This design was run with modified .lib files in place of the original ASAP7 PDK's. Gate delays, capacitances and power were changed (see the excerpt below), so these are not the results of the original ASAP7. The PDK's .lef, .gds and wire RC files are unchanged.

$ cat src/rtl/mem_port_arbiter.sv
// mem_port_arbiter: shares one single-port memory between the instruction-fetch
// unit and the load/store unit of the RISC16 core.
//
// Each requester holds req until it sees its one-cycle ack. Accesses are
// serialised and go through IDLE -> ACCESS (1+WAIT_STATES cycles) -> DONE.
// When both sides request at once, the side not granted last time wins.
//
// Ports:
//   clk_i, rst_i                  clock, synchronous active-high reset
//   if_req_i, if_addr_i           fetch request / word address
//   if_ack_o                      fetch completion pulse
//   d_req_i, d_we_i, d_addr_i,    data request, 1 = store, address,
//   d_wdata_i                     store data
//   d_ack_o                       data completion pulse
//   rdata_o                       read data, non-zero only in a read ack cycle
//   mem_en_o, mem_we_o,           memory strobe, write enable,
//   mem_addr_o, mem_wdata_o       address, write data
//   mem_rdata_i                   synchronous memory read data
//   busy_o                        high while not idle
module mem_port_arbiter #(
    parameter int unsigned ADDR_W      = 16,
    parameter int unsigned DATA_W      = 16,
    parameter int unsigned WAIT_STATES = 0
) (
    input  logic              clk_i,
    input  logic              rst_i,
    input  logic              if_req_i,
    input  logic [ADDR_W-1:0] if_addr_i,
    output logic              if_ack_o,
    input  logic              d_req_i,
    input  logic              d_we_i,
    input  logic [ADDR_W-1:0] d_addr_i,
    input  logic [DATA_W-1:0] d_wdata_i,
    output logic              d_ack_o,
    output logic [DATA_W-1:0] rdata_o,
    output logic              mem_en_o,
    output logic              mem_we_o,
    output logic [ADDR_W-1:0] mem_addr_o,
    output logic [DATA_W-1:0] mem_wdata_o,
    input  logic [DATA_W-1:0] mem_rdata_i,
    output logic              busy_o
);

    localparam logic [3:0] WaitLast = 4'(WAIT_STATES);
    localparam logic       OwnFetch = 1'b0;
    localparam logic       OwnData  = 1'b1;

    typedef enum logic [1:0] {StIdle, StAccess, StDone} state_e;

    state_e              state_q, state_d;
    logic [3:0]          wait_cnt_q, wait_cnt_d;
    logic                owner_q, owner_d;
    logic                last_q, last_d;
    // Store flag survives past ACCESS so the DONE cycle knows to gate rdata.
    logic                op_we_q, op_we_d;
    logic                mem_en_q, mem_en_d;
    logic                mem_we_q, mem_we_d;
    logic [ADDR_W-1:0]   mem_addr_q, mem_addr_d;
    logic [DATA_W-1:0]   mem_wdata_q, mem_wdata_d;
    logic                if_ack_q, if_ack_d;
    logic                d_ack_q, d_ack_d;
    logic                grant_data;

    always_ff @(posedge clk_i) begin
        if (rst_i) begin
            state_q     <= StIdle;
            wait_cnt_q  <= '0;
            owner_q     <= OwnFetch;
            last_q      <= OwnData;  // fetch wins the first tie
            op_we_q     <= 1'b0;
            mem_en_q    <= 1'b0;
            mem_we_q    <= 1'b0;
            mem_addr_q  <= '0;
            mem_wdata_q <= '0;
            if_ack_q    <= 1'b0;
            d_ack_q     <= 1'b0;
        end else begin
            state_q     <= state_d;
            wait_cnt_q  <= wait_cnt_d;
            owner_q     <= owner_d;
            last_q      <= last_d;
            op_we_q     <= op_we_d;
            mem_en_q    <= mem_en_d;
            mem_we_q    <= mem_we_d;
            mem_addr_q  <= mem_addr_d;
            mem_wdata_q <= mem_wdata_d;
            if_ack_q    <= if_ack_d;
            d_ack_q     <= d_ack_d;
        end
    end

    // Data wins only if fetch is absent or fetch had the previous grant.
    assign grant_data = d_req_i && (!if_req_i || (last_q == OwnFetch));

    always_comb begin
        state_d     = state_q;
        wait_cnt_d  = wait_cnt_q;
        owner_d     = owner_q;
        last_d      = last_q;
        op_we_d     = op_we_q;
        mem_en_d    = mem_en_q;
        mem_we_d    = mem_we_q;
        mem_addr_d  = mem_addr_q;
        mem_wdata_d = mem_wdata_q;
        if_ack_d    = 1'b0;
        d_ack_d     = 1'b0;

        unique case (state_q)
            StIdle: begin
                mem_en_d    = 1'b0;
                mem_we_d    = 1'b0;
                mem_addr_d  = '0;
                mem_wdata_d = '0;
                if (if_req_i || d_req_i) begin
                    owner_d    = grant_data ? OwnData : OwnFetch;
                    last_d     = grant_data ? OwnData : OwnFetch;
                    op_we_d    = grant_data && d_we_i;
                    mem_en_d   = 1'b1;
                    mem_we_d   = grant_data && d_we_i;
                    mem_addr_d = grant_data ? d_addr_i : if_addr_i;
                    mem_wdata_d = (grant_data && d_we_i) ? d_wdata_i : '0;
                    wait_cnt_d = '0;
                    state_d    = StAccess;
                end
            end
            StAccess: begin
                if (wait_cnt_q == WaitLast) begin
                    mem_en_d    = 1'b0;
                    mem_we_d    = 1'b0;
                    mem_addr_d  = '0;
                    mem_wdata_d = '0;
                    if_ack_d    = (owner_q == OwnFetch);
                    d_ack_d     = (owner_q == OwnData);
                    wait_cnt_d  = '0;
                    state_d     = StDone;
                end else begin
                    wait_cnt_d = wait_cnt_q + 4'd1;
                end
            end
            StDone: begin
                state_d = StIdle;
            end
            default: begin
                state_d = StIdle;
            end
        endcase
    end

    assign if_ack_o    = if_ack_q;
    assign d_ack_o     = d_ack_q;
    assign mem_en_o    = mem_en_q;
    assign mem_we_o    = mem_we_q;
    assign mem_addr_o  = mem_addr_q;
    assign mem_wdata_o = mem_wdata_q;
    assign busy_o      = (state_q != StIdle);
    assign rdata_o     = (if_ack_q || (d_ack_q && !op_we_q)) ? mem_rdata_i : '0;

endmodule

$ cat config.mk
export PLATFORM = asap7
export DESIGN_NAME = mem_port_arbiter
export DESIGN_NICKNAME = d
export VERILOG_FILES = /design/src/rtl/mem_port_arbiter.sv
export SDC_FILE = /design/constraint.sdc
export NUM_CORES = 1
export LEC_CHECK = 0
export BUFFER_PORTS_ARGS = -buffer_cell BUFx2_ASAP7_75t_R
export CORE_MARGIN = 1.5
export CORE_UTILIZATION = 30
export CORNER = WC
export CTS_CLUSTER_DIAMETER = 40
export CTS_CLUSTER_SIZE = 8
export DETAILED_ROUTE_END_ITERATION = 10
export GPL_TIMING_DRIVEN = 0
export SYNTH_ARGS = -nofsm -noshare
export SYNTH_HDL_FRONTEND = slang
export SYNTH_SLANG_ARGS = --single-unit
export WC_NLDM_LIB_FILES = /design/modified/asap7sc7p5t_AO_RVT_SS_nldm_211120.lib /design/modified/asap7sc7p5t_INVBUF_RVT_SS_nldm_220122.lib /design/modified/asap7sc7p5t_OA_RVT_SS_nldm_211120.lib /design/modified/asap7sc7p5t_SIMPLE_RVT_SS_nldm_211120.lib /design/modified/asap7sc7p5t_SEQ_RVT_SS_nldm_220123.lib
$ cat constraint.sdc
# times in ps, capacitances in fF
create_clock -name clk_i -period 338 [get_ports clk_i]
set_input_delay 33.8 -clock clk_i [delete_from_list [all_inputs] [get_ports clk_i]]
set_output_delay 33.8 -clock clk_i [all_outputs]
set_load 10 [all_outputs]
$ cat asap7_excerpts/config.mk
# Excerpt of asap7/config.mk
# The design's config.mk overrides what is set with ?=.
export DONT_USE_CELLS          = *x1p*_ASAP7* *xp*_ASAP7*
export DONT_USE_CELLS          += SDF* ICG*
export PLACE_DENSITY ?= 0.60
export MIN_ROUTING_LAYER       ?= M2
export MIN_CLK_ROUTING_LAYER   ?= M4
export MAX_ROUTING_LAYER       ?= M7
$ cat asap7_excerpts/tech.lef
# Excerpt of asap7/lef/asap7_tech_1x_201209.lef
LAYER M2
  TYPE ROUTING ;
  DIRECTION HORIZONTAL ;
  WIDTH 0.018 ;
  PITCH 0.045 0.036 ;
END M2
LAYER M3
  TYPE ROUTING ;
  DIRECTION VERTICAL ;
  PITCH 0.036 ;
  WIDTH 0.018 ;
END M3
LAYER M4
  TYPE ROUTING ;
  DIRECTION HORIZONTAL ;
  PITCH 0.048 ;
  WIDTH 0.024 ;
END M4
LAYER M5
  TYPE ROUTING ;
  DIRECTION VERTICAL ;
  PITCH 0.048 ;
  WIDTH 0.024 ;
END M5
LAYER M6
  TYPE ROUTING ;
  DIRECTION HORIZONTAL ;
  PITCH 0.064 ;
  WIDTH 0.032 ;
END M6
LAYER M7
  TYPE ROUTING ;
  DIRECTION VERTICAL ;
  PITCH 0.064 ;
  WIDTH 0.032 ;
  TYPE ROUTING ;
  DIRECTION VERTICAL ;
END M7
# Excerpt of asap7/lef/asap7sc7p5t_28_R_1x_220121a.lef
SITE asap7sc7p5t
  CLASS CORE ;
  SIZE 0.054 BY 0.270 ;
END asap7sc7p5t
$ cat asap7_excerpts/setRC.tcl
# Excerpt of asap7/setRC.tcl
# kohm/um and fF/um, for estimates until the routed wires are extracted.
set_layer_rc -layer M2 -resistance 4.62311E-02 -capacitance 1.84542E-01
set_layer_rc -layer M3 -resistance 3.63251E-02 -capacitance 1.53955E-01
set_layer_rc -layer M4 -resistance 2.03083E-02 -capacitance 1.89434E-01
set_layer_rc -layer M5 -resistance 1.93005E-02 -capacitance 1.71593E-01
set_layer_rc -layer M6 -resistance 1.18619E-02 -capacitance 1.76146E-01
set_layer_rc -layer M7 -resistance 1.25311E-02 -capacitance 1.47030E-01
set_wire_rc -signal -resistance 3.23151E-02 -capacitance 1.73323E-01
set_wire_rc -clock -resistance 5.13971E-02 -capacitance 1.44549E-01
$ cat asap7_excerpts/modified/cells.lib
/* Modified .lib (not the original ASAP7 values) */
/* An excerpt, not the whole library; the values are the modified ones that the flow read. It holds,
   for a selection of cell families, the type with the most total area after synthesis (run 1). Some
   cells of the worst setup path after layout (run 1) are included. Some of that path's arcs have
   their delay table, with only the index points near the path's slews and loads. Further tables are
   examples, with their first few index points only. All files have the units and conditions of the
   first. Everything else is left out. */
/* /design/modified/asap7sc7p5t_AO_RVT_SS_nldm_211120.lib (modified) */
library (asap7sc7p5t_AO_RVT_SS_nldm_211120) {
  delay_model : table_lookup;
  capacitive_load_unit (1,ff);
  leakage_power_unit : "1pW";
  time_unit : "1ps";
  voltage_unit : "1V";
  nom_voltage : 0.63;
  lu_table_template (delay_template_7x7_x1) {
    variable_1 : input_net_transition;
    variable_2 : total_output_net_capacitance;
  }
  power_lut_template (power_template_7x7_x1) {
    variable_1 : input_transition_time;
    variable_2 : total_output_net_capacitance;
  }
  cell (AO21x2_ASAP7_75t_R) {
    area : 0.10206;
    pin (Y) {
      direction : output;
      function : "(A1 * A2) + (B)";
      max_capacitance : 92.16;
      timing () {
        related_pin : "A2";
        timing_sense : positive_unate;
        timing_type : combinational;
        cell_fall (delay_template_7x7_x1) {
          index_1 ("40, 80");
          index_2 ("2.88, 5.76, 11.52");
          values ( \
            "38.4697, 44.7767, 56.1112", \
            "46.3679, 53.0695, 64.4977" \
          );
        }
      }
    }
    pin (A1) {
      direction : input;
      capacitance : 0.638542;
    }
    pin (A2) {
      direction : input;
      capacitance : 0.656811;
    }
    pin (B) {
      direction : input;
      capacitance : 0.657557;
    }
  }
  cell (AO32x1_ASAP7_75t_R) {
    area : 0.11664;
    leakage_power () {
      value : 1490.47;
    }
    pin (Y) {
      direction : output;
      function : "(A1 * A2 * A3) + (B1 * B2)";
      max_capacitance : 46.08;
      internal_power () {
        related_pin : "B2";
        when : "(!A1 * !A2 * !A3 * B1)";
        rise_power (power_template_7x7_x1) {
          index_1 ("5, 10, 20");
          index_2 ("0.72, 1.44");
          values ( \
            "0.0814172, 0.0839295", \
            "0.0800294, 0.0826462", \
            "0.0781428, 0.0804779" \
          );
        }
      }
    }
    pin (A1) {
      direction : input;
      capacitance : 0.579053;
    }
    pin (A2) {
      direction : input;
      capacitance : 0.474739;
    }
    pin (A3) {
      direction : input;
      capacitance : 0.534631;
    }
    pin (B1) {
      direction : input;
      capacitance : 0.515086;
    }
    pin (B2) {
      direction : input;
      capacitance : 0.462637;
    }
  }
}
/* /design/modified/asap7sc7p5t_INVBUF_RVT_SS_nldm_220122.lib (modified) */
library (asap7sc7p5t_INVBUF_RVT_SS_nldm_211120) {
  lu_table_template (delay_template_7x7_x1) {
    variable_1 : input_net_transition;
    variable_2 : total_output_net_capacitance;
  }
  cell (BUFx12f_ASAP7_75t_R) {
    area : 0.26244;
    pin (Y) {
      direction : output;
      function : "A";
      max_capacitance : 368.64;
      timing () {
        related_pin : "A";
        timing_sense : positive_unate;
        timing_type : combinational;
        cell_fall (delay_template_7x7_x1) {
          index_1 ("5, 10");
          index_2 ("5.76, 11.52");
          values ( \
            "21.7965, 25.0084", \
            "23.4587, 26.6515" \
          );
        }
      }
    }
    pin (A) {
      direction : input;
      capacitance : 3.04611;
    }
  }
  cell (BUFx2_ASAP7_75t_R) {
    area : 0.0729;
    leakage_power () {
      value : 1169.26;
    }
    pin (Y) {
      direction : output;
      function : "A";
      max_capacitance : 92.16;
    }
    pin (A) {
      direction : input;
      capacitance : 0.7091;
    }
  }
  cell (BUFx6f_ASAP7_75t_R) {
    area : 0.1458;
    pin (Y) {
      direction : output;
      function : "A";
      max_capacitance : 184.32;
      timing () {
        related_pin : "A";
        timing_sense : positive_unate;
        timing_type : combinational;
        cell_fall (delay_template_7x7_x1) {
          index_1 ("20, 40, 80");
          index_2 ("2.88, 5.76");
          values ( \
            "26.5035, 29.6171", \
            "32.8337, 35.9685", \
            "42.155, 45.5256" \
          );
        }
      }
    }
    pin (A) {
      direction : input;
      capacitance : 1.56694;
    }
  }
  cell (INVx1_ASAP7_75t_R) {
    area : 0.04374;
    leakage_power () {
      value : 495.011;
    }
    pin (Y) {
      direction : output;
      function : "!A";
      max_capacitance : 46.08;
      timing () {
        related_pin : "A";
        timing_sense : negative_unate;
        timing_type : combinational;
        cell_rise (delay_template_7x7_x1) {
          index_1 ("5, 10, 20");
          index_2 ("0.72, 1.44");
          values ( \
            "8.74371, 12.8685", \
            "10.3008, 14.4541", \
            "13.3848, 17.6253" \
          );
        }
      }
    }
    pin (A) {
      direction : input;
      capacitance : 0.775546;
    }
  }
}
/* /design/modified/asap7sc7p5t_OA_RVT_SS_nldm_211120.lib (modified) */
library (asap7sc7p5t_OA_RVT_SS_nldm_211120) {
  lu_table_template (delay_template_7x7_x1) {
    variable_1 : input_net_transition;
    variable_2 : total_output_net_capacitance;
  }
  cell (OA21x2_ASAP7_75t_R) {
    area : 0.10206;
    leakage_power () {
      value : 1697.06;
    }
    pin (Y) {
      direction : output;
      function : "(A1 * B) + (A2 * B)";
      max_capacitance : 92.16;
      timing () {
        related_pin : "A1";
        timing_sense : positive_unate;
        timing_type : combinational;
        cell_rise (delay_template_7x7_x1) {
          index_1 ("5, 10");
          index_2 ("1.44, 2.88");
          values ( \
            "28.3855, 33.8395", \
            "29.8247, 35.2863" \
          );
        }
      }
    }
    pin (A1) {
      direction : input;
      capacitance : 0.636126;
    }
    pin (A2) {
      direction : input;
      capacitance : 0.673226;
    }
    pin (B) {
      direction : input;
      capacitance : 0.659194;
    }
  }
}
/* /design/modified/asap7sc7p5t_SIMPLE_RVT_SS_nldm_211120.lib (modified) */
library (asap7sc7p5t_SIMPLE_RVT_SS_nldm_211120) {
  lu_table_template (delay_template_7x7_x1) {
    variable_1 : input_net_transition;
    variable_2 : total_output_net_capacitance;
  }
  power_lut_template (power_template_7x7_x1) {
    variable_1 : input_transition_time;
    variable_2 : total_output_net_capacitance;
  }
  cell (AND2x2_ASAP7_75t_R) {
    area : 0.08748;
    leakage_power () {
      value : 1535.75;
    }
    pin (Y) {
      direction : output;
      function : "(A * B)";
      max_capacitance : 92.16;
      internal_power () {
        related_pin : "B";
        rise_power (power_template_7x7_x1) {
          index_1 ("5, 10, 20");
          index_2 ("1.44, 2.88");
          values ( \
            "0.115244, 0.120265", \
            "0.113834, 0.118523", \
            "0.110887, 0.11523" \
          );
        }
      }
    }
    pin (A) {
      direction : input;
      capacitance : 0.443021;
    }
    pin (B) {
      direction : input;
      capacitance : 0.485484;
    }
  }
  cell (AND2x4_ASAP7_75t_R) {
    area : 0.1458;
    pin (Y) {
      direction : output;
      function : "(A * B)";
      max_capacitance : 184.32;
      timing () {
        related_pin : "B";
        timing_sense : positive_unate;
        timing_type : combinational;
        cell_fall (delay_template_7x7_x1) {
          index_1 ("10, 20, 40");
          index_2 ("2.88, 5.76");
          values ( \
            "17.2919, 20.0741", \
            "19.4516, 22.2248", \
            "23.6972, 26.3967" \
          );
        }
      }
    }
    pin (A) {
      direction : input;
      capacitance : 0.943285;
    }
    pin (B) {
      direction : input;
      capacitance : 0.905724;
    }
  }
  cell (NAND2x1_ASAP7_75t_R) {
    area : 0.08748;
    leakage_power () {
      value : 1009.7;
    }
    pin (Y) {
      direction : output;
      function : "(!A) + (!B)";
      max_capacitance : 46.08;
      timing () {
        related_pin : "A";
        timing_sense : negative_unate;
        timing_type : combinational;
        cell_rise (delay_template_7x7_x1) {
          index_1 ("5, 10, 20");
          index_2 ("0.72, 1.44, 2.88");
          values ( \
            "9.96349, 13.1228, 19.3082", \
            "11.0579, 14.2443, 20.4554", \
            "13.4127, 16.5797, 22.7911" \
          );
        }
      }
    }
    pin (A) {
      direction : input;
      capacitance : 0.952646;
    }
    pin (B) {
      direction : input;
      capacitance : 0.952177;
    }
  }
  cell (NOR2x1_ASAP7_75t_R) {
    area : 0.08748;
    leakage_power () {
      value : 784.467;
    }
    pin (Y) {
      direction : output;
      function : "(!A * !B)";
      max_capacitance : 46.08;
      timing () {
        related_pin : "A";
        timing_sense : negative_unate;
        timing_type : combinational;
        cell_rise (delay_template_7x7_x1) {
          index_1 ("5, 10, 20");
          index_2 ("0.72, 1.44");
          values ( \
            "10.7374, 14.318", \
            "11.9941, 15.6013", \
            "14.1697, 17.8038" \
          );
        }
      }
    }
    pin (A) {
      direction : input;
      capacitance : 1.10944;
    }
    pin (B) {
      direction : input;
      capacitance : 1.12767;
    }
  }
  cell (OR2x2_ASAP7_75t_R) {
    area : 0.08748;
    leakage_power () {
      value : 1256.16;
    }
    pin (Y) {
      direction : output;
      function : "(A) + (B)";
      max_capacitance : 92.16;
      timing () {
        related_pin : "A";
        timing_sense : positive_unate;
        timing_type : combinational;
        cell_rise (delay_template_7x7_x1) {
          index_1 ("5, 10, 20");
          index_2 ("1.44, 2.88, 5.76");
          values ( \
            "28.095, 33.8098, 44.153", \
            "30.1231, 35.8325, 46.2083", \
            "33.9659, 39.6605, 50.0114" \
          );
        }
      }
    }
    pin (A) {
      direction : input;
      capacitance : 0.539259;
    }
    pin (B) {
      direction : input;
      capacitance : 0.554976;
    }
  }
}
/* /design/modified/asap7sc7p5t_SEQ_RVT_SS_nldm_220123.lib (modified) */
library (asap7sc7p5t_SEQ_RVT_SS_nldm_220123) {
  lu_table_template (delay_template_7x7) {
    variable_1 : input_net_transition;
    variable_2 : total_output_net_capacitance;
  }
  power_lut_template (passive_power_template_7x1) {
    variable_1 : input_transition_time;
  }
  cell (DFFHQNx1_ASAP7_75t_R) {
    area : 0.2916;
    leakage_power () {
      value : 3683.44;
    }
    pin (QN) {
      direction : output;
      function : "IQN";
      max_capacitance : 46.08;
      timing () {
        related_pin : "CLK";
        timing_sense : non_unate;
        timing_type : rising_edge;
        cell_fall (delay_template_7x7) {
          index_1 ("80, 160");
          index_2 ("0.72, 1.44, 2.88");
          values ( \
            "86.3351, 94.1288, 106.423", \
            "100.32, 108.119, 120.447" \
          );
        }
      }
    }
    pin (CLK) {
      direction : input;
      capacitance : 0.598495;
      internal_power () {
        when : "(!D * !QN)";
        fall_power (passive_power_template_7x1) {
          index_1 ("5, 10, 20");
          values ( \
            "0.428737, 0.426739, 0.422847" \
          );
        }
      }
    }
    pin (D) {
      direction : input;
      capacitance : 0.703133;
    }
    ff (IQN,IQNN) {
      clocked_on : "CLK";
      next_state : "!D";
    }
  }
}
The following results are with the modified .lib, not the original.
=== Word-level counts from Yosys, hierarchy flattened ===
Index checks and enable logic that the tools add are counted.

* Output and inout bits: 53
* Input port bits: 69
* Logic and storage cells: 56
* Bits in registers: 45

* Bitwise gates (word level): 4
* Reductions and logical operators: 17
* Equal/unequal tests: 3
* $add $sub $neg: 1
* Multiplexer cells: 20

{| class="wikitable"
|+ Operators by type and width
! operator !! number
|-
| 16-bit 2-to-1 mux || 6
|-
| 16-bit case mux with 2 select lines || 2
|-
| 4-bit 2-to-1 mux || 2
|-
| 4-bit case mux with 2 select lines || 1
|-
| 2-bit AND reduction || 4
|-
| 4-bit by 1-bit adder with 4-bit output, second input constant || 1
|-
| 4-bit zero test || 1
|-
| 1-bit 2-to-1 mux || 4
|-
| 2-bit 2-to-1 mux || 2
|-
| 2-bit inequality test, second input constant || 2
|-
| 1-bit inverter || 4
|-
| 1-bit case mux with 2 select lines || 2
|-
| 2-bit case mux with 2 select lines || 1
|-
| 2-bit nonzero test || 2
|-
| 1-bit logical AND || 3
|-
| 1-bit logical OR || 3
|-
| 3-bit OR reduction || 1
|-
| 2-bit by 1-bit == test with 1-bit output, second input constant || 1
|-
| 1-bit zero test || 2
|-
| 2-bit zero test || 1
|}

=== Logic depth before layout (Yosys ltp) ===
Gate-level depths: netlist (run 1).

* Depth in word-level cells: 7
* Mapped depth: 5
* Depth with buffers taken out: 4

=== Worst setup path after synthesis (run 1) ===
No wires, ideal clock.

* Path type: register -> output
* Start: reg if_ack_q (netlist: if_ack_o)
* End: out rdata_o[10]
* Data arrival time: 272.0 ps
* Buffers on the path: 1
* Cell stages (with the launch flop): 5
* Data required time: 304.2 ps
* Slack: 32.2 ps
* Path through: DFFHQNx1 > INVx1 > AO21x1 > BUFx2 > AND2x2

* Cells in the longest elaborated chain, start to end: 2

{| class="wikitable"
|+ RTL lines
! element !! line !! RTL
|-
| start, declared || 60 || <nowiki>logic if_ack_q, if_ack_d;</nowiki>
|-
| start signal, assigned || 87 || <nowiki>if_ack_q <= if_ack_d;</nowiki>
|-
| 1-bit logical OR || 156 || <nowiki>assign rdata_o = (if_ack_q || (d_ack_q && !op_we_q)) ? mem_rdata_i : '0;</nowiki>
|-
| 16-bit 2-to-1 mux || 156 ||
|-
| end, declared || 35 || <nowiki>output logic [DATA_W-1:0] rdata_o,</nowiki>
|}

Every way passes these cells.

=== Worst setup path in the final report (run 1) ===
* Start: reg op_we_q
* End: out rdata_o[13]

* Cells in the longest elaborated chain, start to end: 4

{| class="wikitable"
|+ RTL lines
! element !! line !! RTL
|-
| start, declared || 55 || <nowiki>logic op_we_q, op_we_d;</nowiki>
|-
| start signal, assigned || 82 || <nowiki>op_we_q <= op_we_d;</nowiki>
|-
| 1-bit zero test || 156 ||
|-
| 1-bit logical AND || 156 ||
|-
| 1-bit logical OR || 156 ||
|-
| 16-bit 2-to-1 mux || 156 ||
|}

Every way passes these cells.

=== Cells and area after synthesis (run 1), for the excerpt's cell types ===
{| class="wikitable"
|+ Instances and area
! library cell !! number !! area of all instances (sq um)
|-
| DFFHQNx1 || 45 || 13.122
|-
| AO32x1 || 32 || 3.732
|-
| AND2x2 || 40 || 3.499
|-
| INVx1 || 42 || 1.837
|-
| OR2x2 || 16 || 1.400
|-
| BUFx2 || 12 || 0.875
|-
| OA21x2 || 7 || 0.714
|-
| NAND2x1 || 4 || 0.350
|-
| NOR2x1 || 4 || 0.350
|-
| BUFx6f || 2 || 0.292
|-
| AND2x4 || 1 || 0.146
|-
| other types (11) || 40 || 3.718
|-
| total || 245 || 30.035
|}

=== Cell delays on the worst setup path of the routed design (run 1) ===
Loads are pin plus wire capacitance. Wire resistance can move a delay away from a plain table lookup.

* Path type: register -> output
* Launch clock arrival: 91.2 ps

{| class="wikitable"
|+ Arc by arc
! library cell !! timing arc !! edge in and out !! wire delay to the input (ps) !! input slew (ps) !! load (fF) !! cell delay (ps)
|-
| DFFHQNx1 || CLK->QN || rise->fall || 0.0 || 86.5 || 2.19 || 101.7
|-
| AO21x2 || A2->Y || fall->fall || 0.1 || 45.9 || 6.97 || 47.6
|-
| BUFx6f || A->Y || fall->fall || 1.8 || 36.1 || 5.35 || 34.2
|-
| AND2x4 || B->Y || fall->fall || 0.3 || 15.6 || 3.27 || 18.7
|-
| BUFx12f || A->Y || fall->fall || 0.4 || 10.0 || 10.43 || 25.2
|}

* Data arrival time: 322.9 ps
* Data required time: 304.2 ps
* Slack: -18.7 ps

The following results are with the modified .lib, not the original.
==> results.json, run 1 <==
{
  "regArea_um2": 13.2,
  "tns_ps": -183,
  "fin_nets": 535,
  "crit_fanout": 8,
  "tritoncts": "done",
  "num_io_pins": 122,
  "hold_violations": 0,
  "cts_buffer_depth": 2,
  "maxCapViolations": 0,
  "placeableCoreArea_um2": 97.1,
  "drt_first_iter_violations": 46,
  "critPathMaxStageDelay_ps": 102,
  "overflow": 0,
  "synth.top_cell.area_share_pct": 43.7,
  "initial_core_util_pct": 30.9,
  "cp_cell_sequence": "AO21x2 > BUFx6f > AND2x4 > BUFx12f",
  "multi_input_area_um2": 14.4,
  "synth_area_leaders": "DFFHQNx1, AO32x1, AND2x2",
  "wire_per_inst_um": 1.71,
  "die-area_um2": 169,
  "cp.required_ps": 304,
  "finalMaxSlewViolations": 0,
  "grt_use_total_pct": 6.42,
  "grt_max_degree": 17,
  "post-route-drc-count": 0,
  "final_layout_size_suffix_gt1_share_pct": 65.7,
  "htree_levels": 2,
  "first_global_vias": 2982,
  "yosysSeqAreaShare_pct": 43.7,
  "worstSetupPathType": "register to output pin",
  "finalCriticalPeriod_ps": 357,
  "cts-buffers-inserted": 5,
  "rsz0062_at_grt": "yes",
  "startpoint_type": "register",
  "peakVddDrop_v": 0.00261,
  "status": "complete, but fails checks",
  "period_share_pct": 106,
  "rows": 36,
  "finish.utilization_pct": 53.4,
  "diodes": 0,
  "vias": 3051,
  "fillers": 495,
  "final_common_cell": "BUFx2",
  "syn_area_um2": 30.0,
  "tightest_slew_ps": 86.7,
  "drtAntennaViolNets": 0,
  "finalInstanceArea_um2": 51.8,
  "arrival_ps": 323,
  "powerDensity_mw_per_mm2": 6150,
  "cts.sinks": 45,
  "slowest_stage": "DFFHQNx1",
  "synth_top_area_cell": "DFFHQNx1",
  "synthesis.instances": 245,
  "place_congestion": 0.530,
  "clock_latency_ps": 91,
  "pre_cts_ws_ps": 12.9,
  "clock-root-buffer": "BUFx2",
  "worst_slack_ps": -18.7,
  "clock.fmax_mhz": 2800,
  "hpwl_um": 655,
  "dieWidth_um": 13.0,
  "areaGrowthSynthToFinish_pct": 72.6,
  "grt_pass1_wl_um": 1400,
  "leakagePower_nw": 603,
  "path_buf_inv": 2,
  "via_per_inst": 5.66,
  "placed_area_um2": 41.0,
  "clk_pin_slew_ps": 87,
  "violations": "setup timing",
  "finalSetupViolations": 10,
  "final_cell_mix": "BUFx2, DFFHQNx1, INVx1",
  "ys_seq_elements": 45,
  "end_kind": "output pin",
  "syn_nets": 314,
  "maxSlewHeadroom_pct": 72.9,
  "syn_avg_cell_area_um2": 0.123,
  "chipHeight_um": 13.0,
  "yosysUniqueCellTypes": 22,
  "yosys_warnings": 1,
  "skew_ps": 12.6,
  "crit_family": "flip-flops",
  "drt_pass1_iterations": 3,
  "hold_class": "input pin to register",
  "port_buffers": 121,
  "p_total_uw": 319,
  "wl_um": 923
}
worst paths after layout:
check                            startpoint       endpoint  slack (ps)  cells past startpoint
worst min-delay path            d_addr_i[3]  mem_addr_o[3]           5                      4
worst min register to register      owner_q       if_ack_o          73                      1
worst max-delay path                op_we_q    rdata_o[13]         -19                      4
worst max register to register   state_q[0]  wait_cnt_q[3]          13                      5
logic make-up after synthesis:
group | Yosys count | synth area share [%]
buffers and inverters | 58 | 10.4
AND/OR/NAND/NOR | 77 | 23.0
AO/OA/AOI/OAI | 65 | 23.0
flip-flops | 45 | 43.7
cells in the mapped netlist:
cell type	count
OA211x2	1
AND3x1	3
AND2x4	1
AND4x2	1
AO32x1	32
OA21x2	7
OR5x1	1
DFFHQNx1	45
AND2x2	40
OR2x2	16
BUFx2	12
INVx2	2
OR3x1	4
BUFx6f	2
NOR2x1	4
NAND2x1	4
OR4x1	1
INVx1	42
AOI21x1	3
OAI21x1	2
AND4x1	2
AO21x1	20
layout make-up:
type / instances / share of cell area (%)
Sequential cell: 45 / 25.4
Clock inverter: 3 / 0.985
Buffer: 13 / 2.25
Inverter: 44 / 3.77
Timing Repair Buffer: 215 / 35.1
Clock buffer: 5 / 0.703
Tap cell: 72 / 4.05
Multi-Input combinational cell: 142 / 27.8
through the flow:
stage | hold WS [ps] | std cells
2_1_floorplan | 24.8 | 245
3_3_place_gp | 58.7 | 438
3_5_place_dp | 58.8 | 438
4_1_cts | 0.363 | 533
5_1_grt | 0.615 | 539
6_report | 4.90 | 539
what timing repair did:
| item | 4_1_cts | 5_1_grt |
|---|---|---|
| endpoints found under the hold margin | 36 | 5 |
| pin swaps | 0 | 2 |
| gates cloned | 1 | 0 |
| hold buffers | 81 | 5 |
| endpoints found under the setup margin | 28 | 30 |
| resized for setup | 75 | 4 |
| setup buffers | 5 | 2 |
metal layers:
metal	wire length (um)	GRT usage (%)	vias up
M4	92	2.45	71
M7	0	0	-
M5	82	3.60	2
M2	350	13.7	1504
M6	0	0	0
M3	398	11.8	208
M1	-	-	1266
sequential cells by signal, indices dropped and copies added, names as in the netlist:
name / count
mem_addr_o: 16
mem_wdata_o: 16
wait_cnt_q: 4
state_q: 2
d_ack_o: 1
if_ack_o: 1
last_q: 1
mem_en_o: 1
mem_we_o: 1
op_we_q: 1
owner_q: 1
worst register-to-register path, delay by kind of cell (launching register included):
| family | cells | stage delay, ps |
|---|---|---|
| DFF | 1 | 108 |
| and+or+nand+nor | 2 | 105 |
| buffers and inverters | 2 | 72 |
| AOI/OAI and AO/OA | 1 | 31 |
where the power goes:
group          internal [mW]  switching [mW]  leakage [nW]  total (mW)
clock                 0.0172          0.0580          6.48      0.0752
sequential             0.126         0.00298           141       0.129
combinational         0.0491          0.0647           456       0.114
Power figures use the tool's default switching activity.
==> run 2, diff against run 1 <==
--- a/config.mk
+++ b/config.mk
@@ -9,10 +9,10 @@
 export CORE_MARGIN = 1.5
 export CORE_UTILIZATION = 30
 export CORNER = WC
-export CTS_CLUSTER_DIAMETER = 40
 export CTS_CLUSTER_SIZE = 8
 export DETAILED_ROUTE_END_ITERATION = 10
 export GPL_TIMING_DRIVEN = 0
+export HOLD_SLACK_MARGIN = 15.0
 export SYNTH_ARGS = -nofsm -noshare
 export SYNTH_HDL_FRONTEND = slang
 export SYNTH_SLANG_ARGS = --single-unit
The following results are with the modified .lib, not the original.
==> run 2 against run 1 <==
The flow still finishes with violations (setup timing). Hold slack better by 15 ps. Combinational power up 9%. Fmax grew 0.18%. Sequential share of layout area decreased by 1.7 points. Wire length rose by 8.0%. Critical path depth grew 1. Non-clock buffer count rose by 50. Clock power increased by 0.8%. First-iteration DRC count is 6.5% lower. Clock skew down 1.5 ps. Total power up 3.1%.
==> results.json, run 2 (synthesis results as in run 1) <==
{
  "violations": "setup timing",
  "clock_latency_ps": 90,
  "maxCapViolations": 0,
  "finish.utilization_pct": 57.1,
  "drt_pass1_iterations": 3,
  "tritoncts": "done",
  "cts-buffers-inserted": 5,
  "grt_max_degree": 17,
  "finalSetupViolations": 10,
  "crit_fanout": 8,
  "place_congestion": 0.530,
  "finalMaxSlewViolations": 0,
  "placeableCoreArea_um2": 97.1,
  "startpoint_type": "register",
  "htree_levels": 2,
  "drt_first_iter_violations": 43,
  "m2_usage_pct": 13.5,
  "cts_buffer_depth": 2,
  "cts.sinks": 45,
  "grt_use_total_pct": 6.57,
  "tns_ps": -173,
  "m4_usage_pct": 2.79,
  "wl_m4_um": 89,
  "post-route-drc-count": 0,
  "wl_m3_um": 461,
  "period_share_pct": 105,
  "reg2reg_depth": 6,
  "path_buf_inv": 3,
  "finalCriticalPeriod_ps": 356,
  "use_m3_pct": 12.5,
  "m2Wirelength_um": 358,
  "cp_cell_sequence": "INVx1 > AO21x2 > BUFx6f > AND2x4 > BUFx12f",
  "drtAntennaViolNets": 0,
  "rsz0062_at_grt": "yes",
  "hpwl_um": 655,
  "arrival_ps": 322,
  "wire_per_inst_um": 1.69,
  "peakVddDrop_v": 0.00254,
  "hold_violations": 0,
  "diodes": 0,
  "final_cell_mix": "BUFx2, DFFHQNx1, INVx1",
  "via_per_inst": 5.58,
  "critPathMaxStageDelay_ps": 89,
  "initial_core_util_pct": 30.9,
  "areaGrowthSynthToFinish_pct": 84.7,
  "grt_pass1_wl_um": 1430,
  "maxSlewHeadroom_pct": 72.5,
  "first_global_vias": 3097,
  "final_common_cell": "BUFx2",
  "status": "complete, but fails checks",
  "pre_cts_ws_ps": 12.9,
  "skew_ps": 11.1,
  "crit_family": "flip-flops",
  "dieWidth_um": 13.0,
  "path_depth": 5,
  "final_layout_size_suffix_gt1_share_pct": 69.1,
  "powerDensity_mw_per_mm2": 5930,
  "cp.required_ps": 304,
  "top_usage_layer": "M2",
  "rows": 36,
  "fin_nets": 585,
  "overflow": 0,
  "clk_pin_slew_ps": 88,
  "hold_class": "input pin to register",
  "chipHeight_um": 13.0,
  "port_buffers": 121,
  "worst_slack_ps": -18.0,
  "tightest_slew_ps": 87.9,
  "wl_um": 997,
  "holdPathStages": 4,
  "end_kind": "output pin",
  "vias": 3287,
  "slowest_stage": "DFFHQNx1",
  "num_io_pins": 122,
  "fillers": 497,
  "clock-root-buffer": "BUFx2",
  "leakagePower_nw": 638,
  "die-area_um2": 169,
  "worstSetupPathType": "register to output pin",
  "clock.fmax_mhz": 2810
}
run 2: cell count changes in the layout (fill, tap and decap cells not counted):
cell / change
BUFx2: +50
run 2: cell type report:
type	instances	area (um^2)	area share [%]
timing repair buffer	264	21.8	39.2
multi-input combinational	142	14.4	25.9
sequential	45	13.2	23.7
tap	72	2.10	3.78
inverter	44	1.95	3.52
buffer	14	1.24	2.23
clock inverter	3	0.510	0.920
clock buffer	5	0.365	0.657
run 2: tightest hold or removal path, delay by kind of cell:
kind	cells	cell delay, ps
compound gates	1	27
buf+inv	2	46
simple gates	1	36
run 2: what timing repair did:
action | in CTS | in global routing
hold buffers | 104 | 31
cloned | 1 | 0
gates resized for setup | 75 | 4
endpoints found under the hold margin | 41 | 33
pin swaps | 0 | 2
endpoints found under the setup margin | 28 | 28
setup buffers | 5 | 2
run 2: final timing paths:
check	start	end	slack, ps
hold reg to reg	owner_q	if_ack_o	72
setup / recovery	d_ack_o	rdata_o[6]	-18
setup reg to reg	state_q[1]	op_we_q	6
hold / removal	if_addr_i[10]	mem_addr_o[10]	20
run 2: metrics by stage:
step / cells / power (mW) / hold slack [ps] / area (um^2)
after floorplan: 245 / 0.198 / 24.8 / 30.0
after global placement: 438 / 0.223 / 58.7 / 41.0
after detailed placement: 438 / 0.223 / 58.8 / 41.0
after CTS: 556 / 0.324 / -30.9 / 53.0
after global routing: 589 / 0.340 / 15.1 / 55.5
final: 589 / 0.329 / 19.7 / 55.5
run 2: per-layer routing:
layer	up-vias	share of wire [%]
M1	1366	-
M2	1644	36
M3	206	46
M4	71	8.9
M5	0	8.7
M6	0	0
M7	-	0
run 2: report_power, final:
group / switching [mW] / leakage, nW / internal [mW]
combinational: 0.0678 / 491 / 0.0552
sequential: 0.00301 / 141 / 0.126
clock: 0.0585 / 6.48 / 0.0173
total: 0.129 / 638 / 0.199
==> run 3, diff against run 2 <==
--- a/config.mk
+++ b/config.mk
@@ -13,6 +13,7 @@
 export DETAILED_ROUTE_END_ITERATION = 10
 export GPL_TIMING_DRIVEN = 0
 export HOLD_SLACK_MARGIN = 15.0
+export REMOVE_ABC_BUFFERS = 1
 export SYNTH_ARGS = -nofsm -noshare
 export SYNTH_HDL_FRONTEND = slang
 export SYNTH_SLANG_ARGS = --single-unit
The following results are with the modified .lib, not the original.
==> run 3 against run 2 <==
The flow now finishes without violations. Cell count decreased by 7.8%. Via count is 6.4% lower. Critical path depth shrank 1. Clock skew hardly changed. Critical endpoint is now rdata_o[12]. Die area did not move. Fmax grew 9.0%. Hold slack gained 2.8 ps. Sequential cell count did not move.
==> results.json, run 3 (synthesis results as in run 1) <==
{
  "status": "finished, final reports clean",
  "worstSetupPathType": "register to output pin",
  "via_per_inst": 5.67,
  "tritoncts": "done",
  "fin_cells": 543,
  "crit_fanout": 8,
  "die-area_um2": 169,
  "initial_core_util_pct": 30.9,
  "hpwl_um": 612,
  "clock.fmax_mhz": 3060,
  "skew_ps": 11.1,
  "place_congestion": 0.494,
  "drtAntennaViolNets": 0,
  "maxSlewHeadroom_pct": 49.5,
  "grt_use_total_pct": 6.17,
  "fin_nets": 539,
  "chipHeight_um": 13.0,
  "arrival_ps": 293,
  "post-route-drc-count": 0,
  "final_layout_size_suffix_gt1_share_pct": 66.2,
  "port_buffers": 121,
  "wl_um": 891,
  "peakVddDrop_v": 0.00173,
  "place_inst": 425,
  "end_kind": "output pin",
  "clk_pin_slew_ps": 73,
  "finalCriticalPeriod_ps": 327,
  "leakagePower_nw": 541,
  "maxCapViolations": 0,
  "final_common_cell": "BUFx2",
  "tns_ps": 0,
  "holdPathEnd": "mem_addr_o[3]",
  "placed_area_um2": 40.0,
  "htree_levels": 2,
  "grt_pass1_wl_um": 1350,
  "finalInstanceArea_um2": 49.7,
  "hold_violations": 0,
  "hold_class": "input pin to register",
  "startpoint_type": "register",
  "finalMaxSlewViolations": 0,
  "drt_first_iter_violations": 53,
  "overflow": 0,
  "first_global_vias": 2947,
  "period_share_pct": 96.6,
  "grt_max_degree": 30,
  "r2r-end": "mem_wdata_o[7]",
  "cts-buffers-inserted": 5,
  "reg2reg_from": "state_q[0]",
  "areaGrowthSynthToFinish_pct": 65.5,
  "cp.required_ps": 304,
  "rows": 36,
  "vias": 3078,
  "drt_pass1_iterations": 2,
  "hold_start": "if_addr_i[3]",
  "fillers": 530,
  "powerDensity_mw_per_mm2": 6230,
  "clock-root-buffer": "BUFx2",
  "rrSetupSlack_ps": 11,
  "p_total_uw": 310,
  "tightest_slew_ps": 162,
  "finish.utilization_pct": 51.2,
  "reg2reg_depth": 6,
  "diodes": 0,
  "wire_per_inst_um": 1.64,
  "holdPathStages": 4,
  "finalSetupViolations": 0,
  "placeableCoreArea_um2": 97.1,
  "cts.sinks": 45,
  "final_cell_mix": "BUFx2, DFFHQNx1, INVx1",
  "cts_buffer_depth": 2,
  "dieWidth_um": 13.0,
  "num_io_pins": 122,
  "clock_latency_ps": 87
}
run 3: cell count changes in the layout (fill, tap and decap cells not counted), moves of 2 or more:
cell and change:
BUFx2 -43, BUFx4f +16, AND2x2 +10, AND2x4 -10, BUFx12f -10, BUFx6f -8
BUFx3 -2
run 3: per-layer routing:
layer / track usage, % / up-vias / wire (um)
M7: 0 / - / 0
M6: 0 / 0 / 0
M3: 12.0 / 206 / 402
M2: 12.7 / 1504 / 316
M4: 1.74 / 92 / 78
M5: 3.77 / 0 / 94
M1: - / 1276 / -
run 3: report_power, final:
part | total [mW] | leakage (nW) | switching (mW) | internal, mW
Clock | 0.0727 | 6.30 | 0.0498 | 0.0228
Sequential | 0.129 | 141 | 0.00298 | 0.126
Combinational | 0.108 | 394 | 0.0628 | 0.0447
run 3: metrics by stage:
| step | hold slack [ps] | worst slack (ps) |
|---|---|---|
| 6_report | 22.5 | 11.3 |
| 2_1_floorplan | 24.8 | 31.8 |
| 3_5_place_dp | 62.1 | -16.2 |
| 3_3_place_gp | 59.0 | -25.6 |
| 5_1_grt | 17.1 | -0.110 |
| 4_1_cts | -2.94 | 5.29 |
run 3: area by class of cell:
class / instances / area, um^2 / share of cell area (%)
Clock buffer: 7 / 0.612 / 1.23
Sequential cell: 45 / 13.2 / 26.5
Inverter: 44 / 1.97 / 3.96
Multi-Input combinational cell: 143 / 13.9 / 28.0
Tap cell: 72 / 2.10 / 4.22
Timing Repair Buffer: 231 / 17.9 / 36.0
Clock inverter: 1 / 0.0729 / 0.147
run 3: worst max-delay path by stage:
| stage | start | endpoint | slack (ps) | cells after the start |
|---|---|---|---|---|
| floorplan | state_q[0] | mem_addr_o[0] | 32 | 3 |
| global placement | rst_i | mem_addr_o[7] | -26 | 4 |
| detailed placement | state_q[0] | mem_addr_o[5] | -16 | 3 |
| CTS | d_ack_o | rdata_o[12] | 5 | 4 |
| global route | d_ack_o | rdata_o[13] | -0.1 | 4 |
| finish | d_ack_o | rdata_o[12] | 11 | 4 |
run 3: worst max-delay path, stage by stage (launching register included):
cell and delay, ps:
DFFHQNx1 86, INVx1 27, AO21x2 37, AND2x2 22
BUFx4f 34
run 3: repair_timing:
item                                   4_1_cts  5_1_grt
endpoints found under the hold margin       42       18
setup endpoints to repair                   33       16
setup buffers                                5        1
pin swaps                                    1        0
resized for setup                           20       16
gates cloned                                 1        0
hold buffers                               102        1
